===== src/rtl/mem_arbiter.sv =====
// mem_arbiter: shares the single RAM port between instruction fetch and
// data load/store. Data normally wins contention, but fetch is forced after
// MAX_DSTREAK consecutive data grants while a fetch is waiting. A grant is
// held until the RAM completes it (ACCESS), fails it (ERROR), or the grant
// times out. ERROR and timeout end the grant with zero load data and a
// memerr pulse.
module mem_arbiter #(
    parameter int MAX_DSTREAK = 4,
    parameter int TIMEOUT     = 255,
    parameter int ADDR_W      = 32
) (
    input  logic              CLK,
    input  logic              nRST,
    input  logic              iREN,
    input  logic [ADDR_W-1:0] iaddr,
    output logic [ADDR_W-1:0] iload,
    output logic              iwait,
    input  logic              dREN,
    input  logic              dWEN,
    input  logic [ADDR_W-1:0] daddr,
    input  logic [ADDR_W-1:0] dstore,
    output logic [ADDR_W-1:0] dload,
    output logic              dwait,
    output logic              ramREN,
    output logic              ramWEN,
    output logic [ADDR_W-1:0] ramaddr,
    output logic [ADDR_W-1:0] ramstore,
    input  logic [ADDR_W-1:0] ramload,
    input  logic [1:0]        ramstate,
    output logic              memerr
);

    localparam int STREAK_W = (MAX_DSTREAK < 1) ? 1 : $clog2(MAX_DSTREAK + 1);
    localparam int TCNT_W   = (TIMEOUT < 2) ? 1 : $clog2(TIMEOUT + 1);

    localparam logic [1:0] RS_ACCESS = 2'd2;
    localparam logic [1:0] RS_ERROR  = 2'd3;

    typedef enum logic [1:0] {
        IDLE   = 2'd0,
        IGRANT = 2'd1,
        DGRANT = 2'd2
    } state_t;

    state_t              state_q;
    logic [STREAK_W-1:0] dstreak_q;
    logic [TCNT_W-1:0]   tcnt_q;

    logic                d_req;
    logic                i_live;
    logic                d_live;
    logic                live;
    logic                rs_access;
    logic                rs_error;
    logic                tmo;
    logic                fail;
    logic                done;
    logic                fetch_forced;
    logic [STREAK_W-1:0] dstreak_inc_d;

    // Grant qualification and completion decode. A grant only counts while
    // its request is still asserted, so a dropped request silently aborts
    // (no completion, no error). A timeout fires on the grant cycle that
    // would bring tcnt up to TIMEOUT without the RAM having answered.
    always_comb begin
        d_req        = dREN | dWEN;
        i_live       = (state_q == IGRANT) && iREN;
        d_live       = (state_q == DGRANT) && d_req;
        live         = i_live | d_live;
        rs_access    = (ramstate == RS_ACCESS);
        rs_error     = (ramstate == RS_ERROR);
        tmo          = !rs_access && !rs_error && (tcnt_q == TCNT_W'(TIMEOUT - 1));
        fail         = live && (rs_error || tmo);
        done         = live && (rs_access || rs_error || tmo);
        fetch_forced = iREN && (dstreak_q >= STREAK_W'(MAX_DSTREAK));
        dstreak_inc_d = (dstreak_q >= STREAK_W'(MAX_DSTREAK)) ? dstreak_q
                                                              : dstreak_q + 1'b1;
    end

    // RAM-side and requester-side outputs, combinational from state and
    // ramstate so a completing access is visible in the same cycle. Write
    // takes precedence over read when both data enables are high.
    always_comb begin
        ramREN   = i_live | (d_live & ~dWEN);
        ramWEN   = d_live & dWEN;
        ramaddr  = i_live ? iaddr : (d_live ? daddr : '0);
        ramstore = (d_live & dWEN) ? dstore : '0;
        iload    = (i_live & rs_access) ? ramload : '0;
        dload    = (d_live & ~dWEN & rs_access) ? ramload : '0;
        iwait    = iREN & ~(i_live & done);
        dwait    = d_req & ~(d_live & done);
        memerr   = fail;
    end

    // Arbitration FSM with data-streak and grant-timeout bookkeeping. tcnt is
    // cleared in IDLE, which every grant is entered from.
    always_ff @(posedge CLK or negedge nRST) begin
        if (!nRST) begin
            state_q   <= IDLE;
            dstreak_q <= '0;
            tcnt_q    <= '0;
        end else begin
            case (state_q)
                IDLE: begin
                    tcnt_q <= '0;
                    if (d_req && !fetch_forced) begin
                        state_q <= DGRANT;
                    end else if (iREN) begin
                        state_q <= IGRANT;
                    end
                end
                IGRANT: begin
                    if (!iREN) begin
                        state_q <= IDLE;
                    end else if (done) begin
                        state_q   <= IDLE;
                        dstreak_q <= '0;
                    end else begin
                        tcnt_q <= tcnt_q + 1'b1;
                    end
                end
                DGRANT: begin
                    if (!d_req) begin
                        state_q <= IDLE;
                    end else if (done) begin
                        state_q   <= IDLE;
                        dstreak_q <= dstreak_inc_d;
                    end else begin
                        tcnt_q <= tcnt_q + 1'b1;
                    end
                end
                default: begin
                    state_q <= IDLE;
                end
            endcase
        end
    end

endmodule


===== config.mk =====
export PLATFORM = asap7
export DESIGN_NAME = mem_arbiter
export DESIGN_NICKNAME = d
export VERILOG_FILES = /design/src/rtl/mem_arbiter.sv
export SDC_FILE = /design/constraint.sdc
export NUM_CORES = 1
export LEC_CHECK = 0
export BUFFER_PORTS_ARGS = -buffer_cell BUFx2_ASAP7_75t_R
export CORE_MARGIN = 3
export CORE_UTILIZATION = 35
export CORNER = BC
export CTS_CLUSTER_SIZE = 24
export DETAILED_ROUTE_END_ITERATION = 12
export HOLD_SLACK_MARGIN = 8.0
export PLACE_DENSITY = 0.88
export SYNTH_ARGS = -nofsm -noshare
export SYNTH_HDL_FRONTEND = slang
export SYNTH_SLANG_ARGS = --single-unit
export TNS_END_PERCENT = 100

===== constraint.sdc =====
# times in ps, capacitances in fF
create_clock -name CLK -period 240 [get_ports CLK]
set_clock_uncertainty 10 [all_clocks]
set_input_delay 24 -clock CLK [delete_from_list [all_inputs] [get_ports CLK]]
set_output_delay 24 -clock CLK [all_outputs]
set_load 5 [all_outputs]

# Yosys cells after proc, flatten, opt, wreduce, memory -nomap -nowiden
# Index checks and enable logic that the tools add are counted.
[word_totals] register_bits=13 word_cells=71 output_inout_bits=133
[classes] bitwise_logic=14 n_mux=21 n_eq_ne=11 n_lt_le_gt_ge=1 addsub=2 reduce_logical=19
[ops] operator="$mux 32" n=5
[ops] operator="$mux 8" n=3
[ops] operator="$pmux 8 s3" n=1
[ops] operator="$mux 3" n=5
[ops] operator="$mux 2" n=5
[ops] operator="$ne 2x2->1 const B" n=5
[ops] operator="$add 8x1->8 const B" n=1
[ops] operator="$and 1x1->1" n=8
[ops] operator="$eq 8x8->1 const B" n=1
[ops] operator="$logic_and 1x1->1" n=8
[ops] operator="$eq 2x2->1 const B" n=3
[ops] operator="$pmux 2 s3" n=1
[ops] operator="$pmux 3 s2" n=1
[ops] operator="$reduce_and 6->1" n=1
[ops] operator="$add 3x1->3 const B" n=1
[ops] operator="$ge 3x3->1 const B" n=1
[ops] operator="$logic_not 1->1" n=3
[ops] operator="$logic_or 1x1->1" n=3
[ops] operator="$ne 3x3->1 const B" n=1
[ops] operator="$not 1->1" n=3
[ops] operator="$or 1x1->1" n=3
[ops] operator="$reduce_and 3->1" n=1
[ops] operator="$reduce_bool 3->1" n=1
[ops] operator="$eq 2x1->1 const B" n=1
[ops] operator="other kinds (2)" n=2

# Depth between registers and ports, before layout
# Gate-level depths: netlist of run 1.
[depth] word_depth=9 mapped_depth=5 depth_no_buf=5

# Worst setup path after synthesis of run 1
# Ideal clock, no wire load.
[synth_timing] path_type="reg2reg" startpoint="register tcnt_q[2]" endpoint="register tcnt_q[1]" n_path_buf=0 setup_ps=15.5 arrival_time_ps=188.6 period_less_slack_ps=214.2 slack_ps=25.8 stages_incl_launch_ff=6 required_ps=214.5 cell_sequence="DFFASRHQNx1 OR4x1 OR5x1 AO22x2 OA211x2 OAI22x1"
[synth_between] elab_chain_len=7 word_cells_on_any_way=8 cone_classes="eq/ne (1); mux (4); reduce/logical (3)"
[synth_rtl] element="start, declared" line="47" rtl="logic [TCNT_W-1:0] tcnt_q;"
[synth_rtl] element="start signal, assigned" line="119" rtl="tcnt_q <= tcnt_q + 1'b1;"
[synth_rtl] element="start signal, assigned" line="129" rtl="tcnt_q <= tcnt_q + 1'b1;"
[synth_rtl] element="$eq 8x8->1 (*)" line="72" rtl="tmo = !rs_access && !rs_error && (tcnt_q == TCNT_W'(TIMEOUT - 1));"
[synth_rtl] element="$logic_and 1x1->1 (*)" line="72"
[synth_rtl] element="$logic_or 1x1->1 (*)" line="74" rtl="done = live && (rs_access || rs_error || tmo);"
[synth_rtl] element="$logic_and 1x1->1 (*)" line="74"
[synth_rtl] element="$mux 8 (*)"
[synth_rtl] element="$mux 8 (on tied branches)"
[synth_rtl] element="$pmux 8 s3 (*)"
# Every way passes the cells marked *; elsewhere a longest branch is shown, timed or not. The select of a mux whose other input is x is not followed.
# A chain may end at the register's enable or synchronous reset.

# Worst setup path in the final report of run 1
[layout_timing] startpoint="register state_q[1]" endpoint="output dload[17]"
[layout_between] elab_chain_len=5
[layout_rtl] element="start, declared" line="45" rtl="state_t state_q;"
[layout_rtl] element="start signal, assigned" line="99" rtl="state_q <= IDLE;"
[layout_rtl] element="start signal, assigned" line="107" rtl="state_q <= DGRANT;"
[layout_rtl] element="start signal, assigned" line="109" rtl="state_q <= IGRANT;"
[layout_rtl] element="$eq 2x2->1" line="68" rtl="d_live = (state_q == DGRANT) && d_req;"
[layout_rtl] element="$logic_and 1x1->1" line="68"
[layout_rtl] element="$and 1x1->1 (2 in series)" line="89" rtl="dload = (d_live & ~dWEN & rs_access) ? ramload : '0;"
[layout_rtl] element="$mux 32" line="89"
[layout_rtl] element="end, declared" line="22" rtl="output logic [ADDR_W-1:0] dload,"
# Every way passes these cells.

==> impl_metrics.csv, run 1 <==
group,metric,value,unit
outcome,outcome,"complete, but fails checks",
outcome,violations,"negative setup slack",
power_and_ir_drop,swShare,51.2,%
routing,dr.max_layer_used,"M5",
worst_setup_path,path_max_fanout,8,
sta,worst_slew_pin_slew,57.8,ps
floorplanning,core,72.8,um2
worst_setup_path,path_class,"reg -> out",
final_layout,diodes,0,
power_and_ir_drop,finalPower,0.957,mW
power_and_ir_drop,p_int,0.467,mW
final_layout,num-fill-cells,317,
worst_setup_path,crit_required,206,ps
clock_network,clk_latency,31,ps
worst_setup_path,arrival,209,ps
sta,setup_viol,17,
final_layout,final_cells,596,
sta,timing.final.crit_share,101,%
placement,postPlaceCellArea,47.8,um2
power_and_ir_drop,ir_drop,5090,uV
routing,wl_m3,729,um
routing,wire_per_inst,3.33,um
routing,firstDrtPassIters,4,
routing,drc_errors,0,
logic_synthesis,synthCells,246,
final_layout,fin_area,53.5,um2
sta,hold_viol,0,
power_and_ir_drop,powerDensity,17900,nW/um2
final_layout,register_area,4.93,um2
power_and_ir_drop,seq_power_share,11.5,%
worst_setup_path,path_cells,"INVx2 > AND3x1 > AND4x2 > BUFx6f > AND2x2 > BUFx6f",
sta,fin_crit,243,ps
floorplanning,dieArea,217,um2
final_layout,final_nets,670,
worst_setup_path,startpoint_type,"flip-flop",
worst_setup_path,cp-end-kind,"primary output",
logic_synthesis,yosysTopAreaCell,"AND2x2",
placement,dp_hpwl,1610,um
final_layout,multi_input_area,20.7,um2
routing,num_vias,3972,
sta,rsz0062_at_grt,"true",
clock_network,htree_levels,1,
global_routing,grt_use_total,9.37,%
routing,wl,1990,um
placement,portBuffers,267,
worst_setup_path,cpMostUsedCell,"BUFx6f",
routing,wl_m2,496,um
run,maxCapViolCount,0,
sta,max-slew-margin-rel,81.9,%
placement,place_inst,576,
logic_synthesis,syn_area,26.6,um2
routing,via_per_inst,6.66,
placement,place.gp.congestion,0.586,
logic_synthesis,yosysTopAreaCellShare,32.9,%
routing,dr_wl_m4,558,um
floorplanning,die_x,14.7,um
clock_network,cts.sinks,13,
power_and_ir_drop,p_comb_share,83.5,%
clock_network,cts_tree,"built",
clock_network,clock_path_buffers,2,
floorplanning,num_rows,31,
floorplanning,pin_count,268,
sta,max_freq,4.12,GHz
global_routing,grt_max_degree,38,
routing,first_iter_violations,113,
final_layout,areaGrowthSynthToFinish,101,%
logic_synthesis,yosysSeqAreaShare,18.5,%
power_and_ir_drop,p_leak,39.7,nW
power_and_ir_drop,power.share.clock,5.0,%
power_and_ir_drop,p_switching,0.490,mW
global_routing,grt_remaining_overflow,0,
logic_synthesis,yosys_warnings,1,
sta,slew_viol_final,0,
sta,timing.final.ws_setup,-3.00,ps
logic_synthesis,ys_types,30,
final_layout,final_util,73.5,%
logic_synthesis,synth_seq_cells,13,
floorplanning,die_height,14.7,um
worst_setup_path,max_stage_delay,54,ps
logic_synthesis,avgSynthCellArea,0.108,um2
clock_network,cts_root_buf,"BUFx2",
logic_synthesis,ys_top_cells_by_area,"AND2x2 (33%), DFFASRHQNx1 (19%), AO32x1 (14%)",
floorplanning,initial_core_util,36.6,%
final_layout,layout-drive-gt1-share,78.1,%
worst_setup_path,critPathSlowestCell,"DFFASRHQNx1",
global_routing,grt_pass1_vias,3577,
routing,drtAntennaViolNets,0,
global_routing,grt_pass1_wl,2420,um
min_path,hold_class,"in -> reg",
clock_network,clk_pin_slew,16,ps
clock_network,cts_buffers,3,
-- power by group through the flow --
stage          Clock (mW)  Sequential [mW]  Combinational [mW]
2_1_floorplan           0            0.115               0.519
3_3_place_gp            0            0.114               0.725
3_5_place_dp            0            0.114               0.730
4_1_cts            0.0491            0.110               0.763
5_1_grt            0.0512            0.112               0.824
6_report           0.0479            0.110               0.799
-- Yosys cell counts --
cell type / number
OR2x2: 4
AO22x1: 2
OA211x2: 3
AO32x1: 33
OAI22x1: 4
AND2x2: 100
DFFASRHQNx1: 13
AND5x1: 1
AND4x1: 2
TIEHIx1: 1
NAND2x1: 4
OR4x1: 2
XOR2x2: 1
OA21x2: 6
OR5x1: 1
OR3x2: 1
NOR2x1: 6
AND3x1: 6
BUFx2: 20
AO21x1: 5
INVx1: 15
OR3x1: 4
OAI21x1: 1
OR3x4: 2
AOI21x1: 3
AO221x1: 1
AO22x2: 1
AOI22x1: 1
AOI211x1: 2
AO222x2: 1
-- area by class of cell --
cell class,count,area share (%)
clock buffer,4,0.546
timing repair buffer,292,45.9
tie,13,1.06
sequential,13,9.22
multi-input combinational,197,38.7
inverter,15,1.25
tap,62,3.38
-- worst max-delay path, delay by kind of cell, from the launching register on --
kind,cells,cell delay [ps]
flip-flops,1,54
buffers and inverters,3,44
AND/OR/NAND/NOR,3,77
-- cell families (layout without fill, tap and decap cells) --
group	after synthesis	count (layout)	synth area share, %
other cells	1	13	0.164
simple gates	133	133	44.5
flops	13	13	18.5
xor+xnor	1	1	0.602
compound gates	63	63	28.3
buf+inv	35	311	7.94
-- state kept, by name (all words and copies together), names as in the netlist --
| name | flops |
|---|---|
| tcnt_q | 8 |
| state_q | 2 |
| dstreak_q | 3 |
-- metrics by stage --
step / setup slack, ps / hold WS, ps / TNS (ps)
2_1_floorplan: 25.8 / -2.90 / 0
3_3_place_gp: 22.9 / 18.2 / 0
3_5_place_dp: 19.5 / 18.4 / 0
4_1_cts: -1.21 / 15.7 / -1.85
5_1_grt: -7.98 / 17.5 / -213
6_report: -3.00 / 17.5 / -22.2
-- metal layers --
| metal | global-route usage [%] | vias up |
|---|---|---|
| M3 | 14.5 | 511 |
| M2 | 13.3 | 1913 |
| M6 | 0 | 0 |
| M7 | 0 | - |
| M5 | 6.59 | 0 |
| M1 | - | 1438 |
| M4 | 13.4 | 110 |
-- path summary, 6_finish.rpt --
path,start,to,slack (ps),cells past startpoint
worst max-delay path,state_q[1]$_DFFE_PN0P_,dload[17],-3,6
worst min register to register,tcnt_q[5]$_DFFE_PN0P_,tcnt_q[5]$_DFFE_PN0P_,29,1
worst max register to register,tcnt_q[4]$_DFFE_PN0P_,tcnt_q[1]$_DFFE_PN0P_,25,5
worst min-delay path,dREN,state_q[1]$_DFFE_PN0P_,18,4
min in group asynchronous,nRST,tcnt_q[3]$_DFFE_PN0P_,18,4
max in group asynchronous,nRST,state_q[0]$_DFFE_PN0P_,189,4
-- repair_timing --
action | 4_1_cts | 5_1_grt
resized for setup | 32 | 110
hold buffers | 4 | 0
setup buffers | 6 | 3
hold endpoints to repair | 14 | 0
cloned | 3 | 0
pin swaps | 5 | 18
setup endpoints to repair | 130 | 131
-- layout by cell type, fill, tap and decap left out, drive strengths merged --
| cell | count |
|---|---|
| AO222 | 1 |
| NAND2 | 4 |
| OAI21 | 1 |
| OR3 | 7 |
| XOR2 | 1 |
| AOI21 | 3 |
| AND5 | 1 |
| INV | 15 |
| OR2 | 4 |
| AOI22 | 1 |
| AND4 | 2 |
| AO21 | 5 |
| BUF | 296 |
| OA211 | 3 |
| DFFASRHQN | 13 |
| AND2 | 100 |
| OR4 | 2 |
| OR5 | 1 |
| AO32 | 33 |
| AO22 | 3 |
| OAI22 | 4 |
| AND3 | 6 |
| NOR2 | 6 |
| OA21 | 6 |
| AOI211 | 2 |
| TIEHI | 13 |
| AO221 | 1 |
No activity file was read; power rests on OpenSTA's default activity.
==> inputs of run 2 (changes only) <==
--- a/config.mk
+++ b/config.mk
@@ -16,4 +16,4 @@
 export SYNTH_ARGS = -nofsm -noshare
 export SYNTH_HDL_FRONTEND = slang
 export SYNTH_SLANG_ARGS = --single-unit
-export TNS_END_PERCENT = 100
+export TNS_END_PERCENT = 10
==> impl_metrics.csv, run 2 (synthesis results as in run 1) <==
group,metric,value,unit
global_routing,grt_remaining_overflow,0,
placement,dp_hpwl,1610,um
floorplanning,dieArea,217,um2
final_layout,areaGrowthSynthToFinish,96.2,%
sta,timing.final.ws_setup,-3.89,ps
global_routing,grt_pass1_vias,3588,
final_layout,reg.largest.list,"tcnt_q x8, dstreak_q x3, state_q x2",
routing,wl,1900,um
final_layout,layout_commonest_cell,"BUFx2",
clock_network,cts_root_buf,"BUFx2",
placement,pre_cts_ws,19.5,ps
sta,setup_viol,3,
floorplanning,num_rows,31,
floorplanning,die_x,14.7,um
final_layout,top_register,"tcnt_q",
floorplanning,initial_core_util,36.6,%
worst_setup_path,crit_required,206,ps
global_routing,grt_pass1_wl,2400,um
routing,num_vias,3876,
sta,fin_crit,244,ps
routing,firstDrtPassIters,4,
final_layout,diodes,0,
sta,worst_slew_pin_slew,60.4,ps
outcome,outcome,"complete, but fails checks",
clock_network,cts.sinks,13,
final_layout,multi_input_area,19.6,um2
min_path,hold_class,"in -> async",
power_and_ir_drop,finalPower,0.946,mW
routing,drtAntennaViolNets,0,
worst_setup_path,path_max_fanout,4,
placement,postPlaceCellArea,47.8,um2
final_layout,register_area,4.93,um2
run,maxCapViolCount,0,
routing,drc_errors,0,
sta,rsz0062_at_grt,"true",
final_layout,final_cell_mix,"BUFx2 (241), AND2x2 (99), BUFx6f (40)",
sta,max-slew-margin-rel,81.1,%
clock_network,cts_buffers,3,
floorplanning,die_height,14.7,um
sta,setup_tns,-9.12,ps
power_and_ir_drop,ir_drop,5080,uV
final_layout,final_nets,669,
worst_setup_path,path_class,"reg -> out",
placement,place.gp.congestion,0.586,
floorplanning,pin_count,268,
worst_setup_path,arrival,210,ps
sta,hold_viol,0,
outcome,violations,"negative setup slack",
clock_network,cts_tree,"built",
clock_network,clk_pin_slew,19,ps
worst_setup_path,ff2ff_setup_slack,24,ps
sta,max_freq,4.10,GHz
worst_setup_path,cp-end-kind,"primary output",
final_layout,layout-drive-gt1-share,78.0,%
clock_network,htree_levels,1,
sta,timing.final.crit_share,102,%
power_and_ir_drop,powerDensity,18100,nW/um2
placement,portBuffers,267,
floorplanning,core,72.8,um2
global_routing,grt_use_total,9.31,%
clock_network,clk_latency,31,ps
routing,first_iter_violations,136,
final_layout,num-fill-cells,325,
worst_setup_path,r2r_cells,5,
clock_network,clock_path_buffers,2,
worst_setup_path,startpoint_type,"flip-flop",
global_routing,grt_max_degree,38,
routing,wire_per_inst,3.19,um
final_layout,largest_reg_flops,8,
power_and_ir_drop,p_leak,38.0,nW
routing,via_per_inst,6.51,
final_layout,fin_area,52.2,um2
sta,slew_viol_final,0,
-- run 2: critical path, cell delays in order (launching register included) --
cell and delay (ps):
DFFASRHQNx1 49, OR4x1 33, OR5x1 39, AND2x2 23, OA21x2 18, BUFx6f 14
-- run 2: timing repair --
item                                   4_1_cts  5_1_grt
pin swaps                                    5        3
hold buffers                                 4        0
cloned                                       3        0
setup endpoints to repair                  130      131
endpoints found under the hold margin       14        0
setup buffers                                6        2
resized for setup                           21      100
-- run 2: worst paths after layout --
| check | start | end |
|---|---|---|
| min in group CLK | dREN | state_q[1]$_DFFE_PN0P_ |
| min | nRST | tcnt_q[5]$_DFFE_PN0P_ |
| max reg2reg | tcnt_q[4]$_DFFE_PN0P_ | tcnt_q[1]$_DFFE_PN0P_ |
| max | tcnt_q[4]$_DFFE_PN0P_ | dwait |
| min reg2reg | tcnt_q[5]$_DFFE_PN0P_ | tcnt_q[5]$_DFFE_PN0P_ |
| max in group asynchronous | nRST | state_q[0]$_DFFE_PN0P_ |
-- run 2: power breakdown --
part	switching, mW	leakage (nW)	internal [mW]	total [mW]
logic	0.435	36.5	0.352	0.787
registers	0.0223	1.37	0.0878	0.110
clock network	0.0268	0.174	0.0222	0.0490
total	0.484	38.0	0.462	0.946
-- run 2: through the flow --
step	std cells	utilization, %	hold WS, ps
floorplan	258	-	-2.90
global placement	576	65.7	18.2
detailed placement	576	65.7	18.4
CTS	593	68.2	15.7
global route	595	71.8	17.4
finish	595	71.8	16.7
-- run 2: final cells by class --
| class | count | share of cell area, % |
|---|---|---|
| Tap cell | 62 | 3.46 |
| Multi-Input combinational cell | 197 | 37.5 |
| Timing Repair Buffer | 291 | 46.6 |
| Clock buffer | 4 | 0.558 |
| Inverter | 15 | 1.28 |
| Sequential cell | 13 | 9.43 |
| Tie cell | 13 | 1.09 |
-- run 2: per-layer routing --
layer / part of all wire, % / global-route usage (%) / wire, um
M2: 25 / 13.3 / 469
M7: 0 / 0 / 0
M5: 11 / 6.55 / 200
M4: 29 / 13.3 / 552
M6: 0 / 0 / 0
M3: 36 / 14.3 / 675
